<file path="src/rtl/instr_fetch_unit.sv">
`default_nettype none
// ============================================================================
//  Module   : instr_fetch_unit
//  Purpose  : Closes the program-counter loop. Issues one word fetch at a
//             time to instruction memory (req/ack), queues the returned
//             instructions tagged with their PC for decode, and drives the
//             PC register's next value every cycle (hold / +4 / redirect).
//  Ports    : clk, rst            - clock, async active-high reset
//             pc_in / pc_next     - PC register data_out / data_in
//             imem_req/addr/ack/rdata - instruction memory handshake
//             redirect/_addr      - taken branch/jump, flushes the queue
//             instr_valid/out/pc/ready - decode-side queue head handshake
//  Revision : 1.0 - initial release
// ============================================================================
module instr_fetch_unit #(
    parameter int          DEPTH    = 4,
    parameter logic [31:0] RESET_PC = 32'h0000_0000
) (
    input  logic        clk,
    input  logic        rst,
    input  logic [31:0] pc_in,
    output logic [31:0] pc_next,
    output logic        imem_req,
    output logic [31:0] imem_addr,
    input  logic        imem_ack,
    input  logic [31:0] imem_rdata,
    input  logic        redirect,
    input  logic [31:0] redirect_addr,
    output logic        instr_valid,
    output logic [31:0] instr_out,
    output logic [31:0] instr_pc,
    input  logic        instr_ready
);

    // Count needs one extra bit so that "full" (== DEPTH) is representable.
    localparam int              CW      = $clog2(DEPTH) + 1;
    localparam logic [CW-1:0]   C_DEPTH = CW'(DEPTH);
    localparam logic [CW-1:0]   C_ONE   = CW'(1);

    typedef enum logic [1:0] {
        S_IDLE = 2'd0,
        S_WAIT = 2'd1,
        S_DROP = 2'd2
    } state_t;

    state_t          r_state;
    logic [CW-1:0]   r_count;
    logic [31:0]     r_q_instr [DEPTH];
    logic [31:0]     r_q_pc    [DEPTH];

    logic            w_ack_wait;
    logic            w_push;
    logic            w_pop;
    logic [CW-1:0]   w_widx;

    // Entry 0 is always the head, so the decode outputs are plain registers.
    assign instr_valid = (r_count != '0);
    assign instr_out   = r_q_instr[0];
    assign instr_pc    = r_q_pc[0];

    // Only an ack in WAIT belongs to a live fetch; an ack in DROP is stale.
    assign w_ack_wait = (r_state == S_WAIT) && imem_ack;
    assign w_push     = w_ack_wait && !redirect;
    assign w_pop      = instr_valid && instr_ready;

    // The queue shifts toward the head on a pop, so a simultaneous push
    // lands one slot lower than the current tail.
    assign w_widx = w_pop ? (r_count - C_ONE) : r_count;

    always_comb begin
        pc_next = pc_in;
        if (rst) begin
            pc_next = RESET_PC;
        end else if (redirect) begin
            pc_next = redirect_addr;
        end else if (w_ack_wait) begin
            pc_next = pc_in + 32'd4;
        end
    end

    // Fetch sequencer: at most one outstanding request. A redirect while a
    // request is in flight cannot cancel it, so DROP waits for the ack and
    // throws the data away.
    always_ff @(posedge clk or posedge rst) begin
        if (rst) begin
            r_state   <= S_IDLE;
            imem_req  <= 1'b0;
            imem_addr <= '0;
        end else begin
            case (r_state)
                S_IDLE: begin
                    if (!redirect && (r_count < C_DEPTH)) begin
                        r_state   <= S_WAIT;
                        imem_req  <= 1'b1;
                        imem_addr <= {pc_in[31:2], 2'b00};
                    end
                end
                S_WAIT: begin
                    if (imem_ack) begin
                        r_state  <= S_IDLE;
                        imem_req <= 1'b0;
                    end else if (redirect) begin
                        r_state <= S_DROP;
                    end
                end
                S_DROP: begin
                    if (imem_ack) begin
                        r_state  <= S_IDLE;
                        imem_req <= 1'b0;
                    end
                end
                default: begin
                    r_state  <= S_IDLE;
                    imem_req <= 1'b0;
                end
            endcase
        end
    end

    // Instruction queue (shift-register FIFO). Redirect overrides both push
    // and pop by clearing the count; stale entry contents are harmless since
    // instr_valid is derived from the count.
    always_ff @(posedge clk or posedge rst) begin
        if (rst) begin
            r_count <= '0;
            for (int i = 0; i < DEPTH; i++) begin
                r_q_instr[i] <= '0;
                r_q_pc[i]    <= '0;
            end
        end else begin
            if (redirect) begin
                r_count <= '0;
            end else if (w_push && !w_pop) begin
                r_count <= r_count + C_ONE;
            end else if (!w_push && w_pop) begin
                r_count <= r_count - C_ONE;
            end

            for (int i = 0; i < DEPTH - 1; i++) begin
                if (w_push && (w_widx == CW'(i))) begin
                    r_q_instr[i] <= imem_rdata;
                    r_q_pc[i]    <= pc_in;
                end else if (w_pop) begin
                    r_q_instr[i] <= r_q_instr[i+1];
                    r_q_pc[i]    <= r_q_pc[i+1];
                end
            end
            if (w_push && (w_widx == CW'(DEPTH - 1))) begin
                r_q_instr[DEPTH-1] <= imem_rdata;
                r_q_pc[DEPTH-1]    <= pc_in;
            end
        end
    end

endmodule
`default_nettype wire

</file>
<file path="config.mk">
export PLATFORM = ihp-sg13g2
export DESIGN_NAME = instr_fetch_unit
export DESIGN_NICKNAME = d
export VERILOG_FILES = /design/src/rtl/instr_fetch_unit.sv
export SDC_FILE = /design/constraint.sdc
export NUM_CORES = 1
export LEC_CHECK = 0
export BUFFER_PORTS_ARGS = -buffer_cell sg13g2_buf_2
export CELL_PAD_IN_SITES_DETAIL_PLACEMENT = 0
export CELL_PAD_IN_SITES_GLOBAL_PLACEMENT = 2
export CORE_ASPECT_RATIO = 1.5
export CORE_UTILIZATION = 39
export DETAILED_ROUTE_END_ITERATION = 10
export MAX_ROUTING_LAYER = Metal4
export PLACE_DENSITY_LB_ADDON = 0.1
export SLEW_MARGIN = 20
export SYNTH_ARGS = -nofsm -noshare
export SYNTH_HDL_FRONTEND = slang
export SYNTH_SLANG_ARGS = --single-unit
</file>
<file path="constraint.sdc">
create_clock -name clk -period 7.12 [get_ports clk]
set_clock_uncertainty 0.15 [all_clocks]
set_input_delay 0.712 -clock clk [delete_from_list [all_inputs] [get_ports clk]]
set_output_delay 0.712 -clock clk [all_outputs]
set_load 0.005 [all_outputs]
</file>
# --- Word-level counts from Yosys, hierarchy flattened ---
# Cells that the tools add are included.
totals:
  reg_bits: 292
  elab_cells: 76
op_classes:
  addsub: 3
  n_lt_le_gt_ge: 1
  eq_ne: 9
  muxes: 27
  reduce_logical: 24
op_table:
  columns: ["cell", "count"]
  rows:
  - ["two-way mux 32 bit", 15]
  - ["adder 32 x 3 -> 32 bit (second input constant)", 1]
  - ["two-way mux 3 bit", 4]
  - ["logical AND 1 bit", 10]
  - ["two-way mux 2 bit", 4]
  - ["== test 3 x 2 -> 1 bit (second input constant)", 2]
  - ["one-hot mux 2 bit (3 select lines)", 1]
  - ["nonzero test 2 bit", 3]
  - ["nonzero test 3 bit", 2]
  - ["!= test 2 bit (second input constant)", 2]
  - ["AND reduction 2 bit", 2]
  - ["adder 3 x 1 -> 3 bit (second input constant)", 1]
  - ["== test 3 x 1 -> 1 bit (second input constant)", 1]
  - ["logical NOT 1 bit", 3]
  - ["logical NOT 3 bit", 1]
  - ["less-than comparator 3 bit (second input constant)", 1]
  - ["!= test 3 bit (second input constant)", 1]
  - ["AND reduction 3 bit", 1]
  - ["subtractor 3 x 1 -> 3 bit (second input constant)", 1]
  - ["== test 2 x 1 -> 1 bit (second input constant)", 1]
  - ["== test 2 bit (second input constant)", 1]
  - ["logical NOT 2 bit", 1]
  - ["two-way mux 1 bit", 2]
  - ["!= test 2 x 1 -> 1 bit (second input constant)", 1]
  - ["2 further kinds", 2]

# --- Logic depth before layout (Yosys ltp) ---
# Gate-level depths: netlist (run 1).
logic_depth:
  word_depth: 8
  depth_mapped: 10

# --- Worst setup path before layout (run 1) ---
# OpenSTA, ideal clock, no wires.
synth_path:
  kind: "input to output"
  from: "input port rst"
  to: "output port pc_next[22]"
  arrival_ns: 5.674
  t_required_ns: 6.258
  slack_ns: 0.584
  path_stages: 5
  n_path_buf: 2
  path_cell_list: "buf_1 -> inv_1 -> buf_1 -> o21ai_1 -> a21oi_1"
synth_via:
  elab_chain_cells: 1
synth_lines:
  columns: ["item", "line", "rtl"]
  rows:
  - ["start: declaration", "20", "input logic rst,"]
  - ["two-way mux 32 bit", "72", "if (rst) begin"]
  - ["end: declaration", "22", "output logic [31:0] pc_next,"]
# Every way passes these cells.

# --- Final worst setup path (run 1) ---
layout_path:
  from: "input port pc_in[5]"
  to: "output port pc_next[28]"
layout_via:
  elab_chain_cells: 4
layout_lines:
  columns: ["item", "line", "rtl"]
  rows:
  - ["start: declaration", "21", "input logic [31:0] pc_in,"]
  - ["adder 32 x 3 -> 32 bit", "77", "pc_next = pc_in + 32'd4;"]
  - ["two-way mux 32 bit", "76", "end else if (w_ack_wait) begin"]
  - ["two-way mux 32 bit", "74", "end else if (redirect) begin"]
  - ["two-way mux 32 bit", "72", null]
# Every way passes these cells.

==> qor.yml, run 1 <==
outcome:
  status: "finished, final reports clean"
logic_synthesis:
  ys.warnings.count: 1
  synth_top_flop_cell: "dfrbpq_1"
  synth_cells: 1564
  synth-seq-cells: 292
  synth_comb_area_leader: "simple AND/OR/NAND/NOR gates"
  ys_seq_area_share_pct: 53.7
  synth.most_common_cell: "a21oi_1"
  synth_xor_area_share_pct: 1.64
  synth_compound_area_share_pct: 14.7
  syn-mean-instance-area_um2: 17.0
  yosys.area.top_type_share_pct: 53.7
  synth_area_leaders: "dfrbpq_1, a21oi_1, mux2_1"
  synth_mux_area_share_pct: 7.70
  synth.distinct_cells: 27
  synthTopCellsByCount: "a21oi_1, dfrbpq_1, nor2_1"
  yosys.area_share.simple_pct: 14.9
  synth_area_um2: 26600
  yosys.area.top_type: "dfrbpq_1"
setup_path:
  arrival_ns: 2.43
  cp_top_family: "simple AND/OR/NAND/NOR gates"
  cp_max_fo: 8
  worstSetupPathType: "primary input to primary output"
  cp_cell_sequence: "buf_2 > nand4_1 > nor4_2 > buf_1 > buf_1 > nand4_1 > xor2_1 > a21oi_1 > buf_2"
  critical_path.slowest_cell: "nor4_2"
  r2r_slack_ns: 4.57
  cp.required_ns: 6.26
  critPathLaunchType: "primary input"
  worst-path-buf-inv: 4
  crit_path_end_kind: "primary output"
  critical-path-max-stage-delay_ns: 0.40
timing:
  tightest_slew_ns: 0.578
  drv_fanout: 0
  hold_viol: 0
  setup_tns_ns: 0
  fmax_mhz: 304
  maxSlewHeadroom_pct: 76.9
  period_share_pct: 46.2
  fin_crit_ns: 3.29
  slew_viol_final: 0
  setup_violations: 0
  hold_ws_ns: 0.158
  rsz0062_at_grt: "false"
layout:
  fin_nets: 1941
  drive_above_1_share_pct: 15.4
  area.growth.synth_to_final_pct: 14.8
  post-route-util_pct: 45.3
  diodes: 0
  fin_area_um2: 30600
clocking:
  path_clk_slew_ns: 0.02
  ctsHoldBuffers: 0
  cts_tree: "done"
  cts.path.max_buffers: 3
  numCtsBuffers: 46
  cts_resized: 0
  clkSinkCount: 292
  h-tree-depth: 3
  cts_setup_buffers: 0
  clock_latency_ns: 0.27
  clockRootBuffer: "buf_16"
global_route:
  grt_usage_pct: 11.2
  grt_max_degree: 9
  grt_pass1_wl_um: 84200
  grt_pass1_vias: 11909
  grt-ovfl-total: 0
  antenna_found_initial: 0
drt:
  drt_wl_total_um: 54800
  drtPass1Iterations: 4
  drtIter0Drc: 401
  ant_nets: 0
  wire_per_inst_um: 29.8
  vias_per_cell: 5.96
  drc: 0
  vias: 10972
job:
  maxCapViolations: 0
place:
  place_congestion: 0.706
  dp_hpwl_um: 42300
  dpl-instance-area_um2: 28300
  portBuffers: 228
floorplan:
  io_pins: 231
  dieWidth_um: 248
  row_count: 84
  dieArea_um2: 88200
  fp.dieH_um: 355
  initial_core_util_pct: 39.4
  core-area_um2: 67500
  nWellTaps: 0
power_and_ir_drop:
  vdd_drop_max_mv: 2.37
  power_mw: 5.60
  power_density_nw_per_um2: 183
  p_leak_nw: 2480
min_path:
  holdCritPathClass: "flop to flop"
[cell families (layout without fill, tap and decap cells)]
| group | count (synthesis) | in the layout |
|---|---|---|
| simple gates | 473 | 473 |
| compound gates | 430 | 430 |
| flops | 292 | 292 |
| buf+inv | 225 | 502 |
| mux | 113 | 113 |
| xor+xnor | 30 | 30 |
| other cells | 1 | 2 |
[layer usage]
layer	vias up	part of all wire [%]	track usage, %	wire length [µm]
Metal1	5989	-	-	-
Metal5	-	0	-	0
Metal2	4912	51	19.3	28100
Metal4	0	1.2	0	683
Metal3	71	48	13.8	26100
[cells in the final DEF (no fill, tap or decap), types with 24 or more instances in the layout]
cell / synthesis / final
buf_1: 134 / 212
a21oi_1: 386 / 386
dfrbpq_1: 292 / 292
mux2_1: 113 / 113
nand2_1: 53 / 53
nor2_1: 183 / 183
o21ai_1: 41 / 41
and2_1: 179 / 179
buf_2: 53 / 228
buf_16: 0 / 49
xor2_1: 24 / 24
[tightest hold or removal path, stage by stage (launching register included)]
cell and delay, ns:
dfrbpq_1 0.18, o21ai_1 0.04, nand2b_1 0.05
[final timing paths]
| path | cells past startpoint | to | start |
|---|---|---|---|
| hold reg to reg | 2 | imem_req | imem_req |
| hold / removal | 2 | imem_req | imem_req |
| max in group asynchronous | 10 | instr_out[1] | rst |
| min in group asynchronous | 3 | r_q_pc[71] | rst |
| setup reg to reg | 13 | r_q_pc[54] | r_state[0] |
| setup / recovery | 9 | pc_next[28] | pc_in[5] |
[stage by stage]
stage	setup WS (ns)	std cells
finish	3.83	1842
global route	3.59	1842
CTS	3.76	1842
detailed placement	3.77	1792
global placement	3.80	1792
floorplan	0.584	1565
[power by group]
group / switching (mW) / internal, mW
clock network: 0.506 / 1.00
registers: 0.150 / 2.89
logic: 0.524 / 0.523
[final cells by class]
type	count	area (µm²)
fillers	4069	36900
flip-flops and latches	292	14300
multi-input cells	1046	10400
repair buffers	440	3610
clock buffers	49	2220
inverters	12	65.3
tie cells	2	14.5
clock inverters	1	10.9
[state kept, by name, indices dropped and copies added, names as in the netlist]
| name | count |
|---|---|
| r_state | 2 |
| r_count | 3 |
| instr_out | 32 |
| imem_req | 1 |
| instr_pc | 32 |
| r_q_instr | 96 |
| imem_addr | 30 |
| r_q_pc | 96 |
No activity file was read; power rests on OpenSTA's default activity.
==> run 2, diff against run 1 <==
clock period = 3.2 ns   (was 7.12 ns; I/O delays follow)
==> run 2 against run 1 <==
Worst setup slack got worse by 3.1 ns. Power grew 120%. Cell count rose by 0.71%. Combinational power increased by 120%. Critical path type is now flop to primary output. Highest routed layer unchanged.
==> qor.yml, run 2 (same netlist as run 1, synthesis figures left out) <==
timing:
  setup_tns_ns: 0  # unchanged
  slew_viol_final: 0  # unchanged
  setup_violations: 0  # unchanged
  rsz0062_at_grt: "false"
  hold_viol: 0  # unchanged
  tightest_slew_ns: 0.682  # +0.104 ns
  period_share_pct: 78.3
  fmax_mhz: 399
  fin_crit_ns: 2.51
  drv_fanout: 0  # unchanged
  maxSlewHeadroom_pct: 72.8  # -4.1 points
clocking:
  cts.path.max_buffers: 3  # unchanged
  clock_latency_ns: 0.27  # about the same
  cts_tree: "done"
  cts_setup_buffers: 0  # unchanged
  h-tree-depth: 3  # unchanged
  numCtsBuffers: 46  # unchanged
  cts_resized: 0  # unchanged
  ctsHoldBuffers: 0  # unchanged
  clockRootBuffer: "buf_16"
  clkSinkCount: 292  # unchanged
  path_clk_slew_ns: 0.02  # about the same
drt:
  vias: 11210  # +2.2%
  drtPass1Iterations: 5  # +1
  drtIter0Drc: 370  # -7.7%
  ant_nets: 0  # unchanged
  drc: 0  # unchanged
  wire_per_inst_um: 30.1  # +1.2%
  vias_per_cell: 6.04  # +1.5%
  drt_wl_total_um: 55900  # +2.0%
layout:
  fin_nets: 1954  # +0.67%
  final_common_cell: "a21oi_1"
  area.growth.synth_to_final_pct: 15.3
  fin_cells: 1855  # +0.71%
  diodes: 0  # unchanged
  fin_area_um2: 30700  # +0.36%
  drive_above_1_share_pct: 15.6  # +0.22 points
  final_cell_mix: "a21oi_1, dfrbpq_1, buf_2"
  biggestRegsByFlops: "r_q_instr: 96 flops, r_q_pc: 96 flops"
floorplan:
  dieArea_um2: 88200  # unchanged
  fp.dieH_um: 355  # unchanged
  io_pins: 231  # unchanged
  initial_core_util_pct: 39.4  # unchanged
  core-area_um2: 67500  # unchanged
  nWellTaps: 0  # unchanged
  row_count: 84  # unchanged
  dieWidth_um: 248  # unchanged
setup_path:
  crit_path_end_kind: "primary output"
  critical_path.slowest_cell: "nor4_2"
  critical-path-max-stage-delay_ns: 0.48  # +0.08 ns
  rr_endpoint: "r_q_pc[55]"
  timing.rr.start: "r_state[1]"
  cpMostUsedCell: "buf_2"
  cp.required_ns: 2.73  # -3.53 ns
  cp_cell_sequence: "nand3b_1 > nor4_2 > buf_2 > nand4_1 > xor2_1 > a21oi_1 > buf_2"
  cp_max_fo: 8  # unchanged
  r2r_slack_ns: 0.97  # -3.60 ns
  worstSetupPathType: "flop to primary output"
  arrival_ns: 2.04  # -0.39 ns
  r2r_cells: 9  # -4
  critPathLaunchType: "flop"
power_and_ir_drop:
  power_mw: 12.5  # +120%
  vdd_drop_max_mv: 5.68  # +140%
  p_leak_nw: 2480  # -0.19%
  power_density_nw_per_um2: 407  # +120%
job:
  maxCapViolations: 0  # unchanged
min_path:
  hold_depth: 2  # unchanged
  min_to: "r_state[1]"
  holdCritPathClass: "primary input to flop"
  hold_start: "imem_ack"
global_route:
  grt_pass1_wl_um: 86100  # +2.3%
  grt_max_degree: 9  # unchanged
  grt_usage_pct: 11.5  # +0.26 points
  grt_pass1_vias: 12082  # +1.5%
  antenna_found_initial: 0  # unchanged
  grt-ovfl-total: 0  # unchanged
place:
  place_congestion: 0.705  # -0.13%
  place_inst: 1805  # +0.73%
  dp_hpwl_um: 42800  # +1.3%
  portBuffers: 228  # unchanged
  dpl-instance-area_um2: 28500  # +0.39%
outcome:
  status: "finished, final reports clean"
==> run 2: cell types whose count changed in the layout (fill, tap and decap cells not counted), sizes merged <==
cell  delta
buf     +13
==> run 2: layer usage <==
layer	GRT usage (%)	share of wire (%)	wire, µm	up-vias
Metal1	-	-	-	6025
Metal2	19.7	52	29000	5130
Metal3	14.1	48	26600	55
Metal4	0	0.54	302	0
Metal5	-	0	0	-
==> run 2: worst max-delay path by stage <==
stage	start	end	slack, ns
after CTS	r_state[1]	pc_next[26]	0.60
after detailed placement	pc_in[5]	pc_next[26]	0.79
after global placement	pc_in[3]	pc_next[26]	0.81
after global routing	r_state[0]	pc_next[19]	0.46
after floorplan	rst	pc_next[22]	0.73
final	r_state[1]	pc_next[19]	0.69
==> run 2: final cells by class <==
type,count,area [µm²]
Sequential cell,292,14300
Clock inverter,1,10.9
Multi-Input combinational cell,1046,10400
Timing Repair Buffer,453,3720
Tie cell,2,14.5
Inverter,12,65.3
Fill cell,4050,36800
Clock buffer,49,2220
==> run 2: stage by stage <==
| stage | utilization [%] | hold WS [ns] | setup slack [ns] |
|---|---|---|---|
| after CTS | 45.5 | 0.00685 | 0.602 |
| final | 45.5 | 0.0472 | 0.694 |
| after detailed placement | 42.2 | 0.148 | 0.792 |
| after floorplan | - | 0.135 | 0.727 |
| after global routing | 45.5 | 0.0105 | 0.464 |
| after global placement | 42.2 | 0.147 | 0.812 |
==> run 2: worst max-delay path: cells and delay by family (launching register included) <==
family | cells | cell delay [ns]
buffers and inverters | 2 | 0.34
AO/OA/AOI/OAI | 1 | 0.09
XOR/XNOR | 1 | 0.13
AND/OR/NAND/NOR | 3 | 0.98
flip-flops | 1 | 0.23
==> run 2: where the power goes <==
group,internal (mW),switching (mW)
Sequential,6.44,0.331
Clock,2.23,1.13
Combinational,1.17,1.18
Total,9.84,2.64
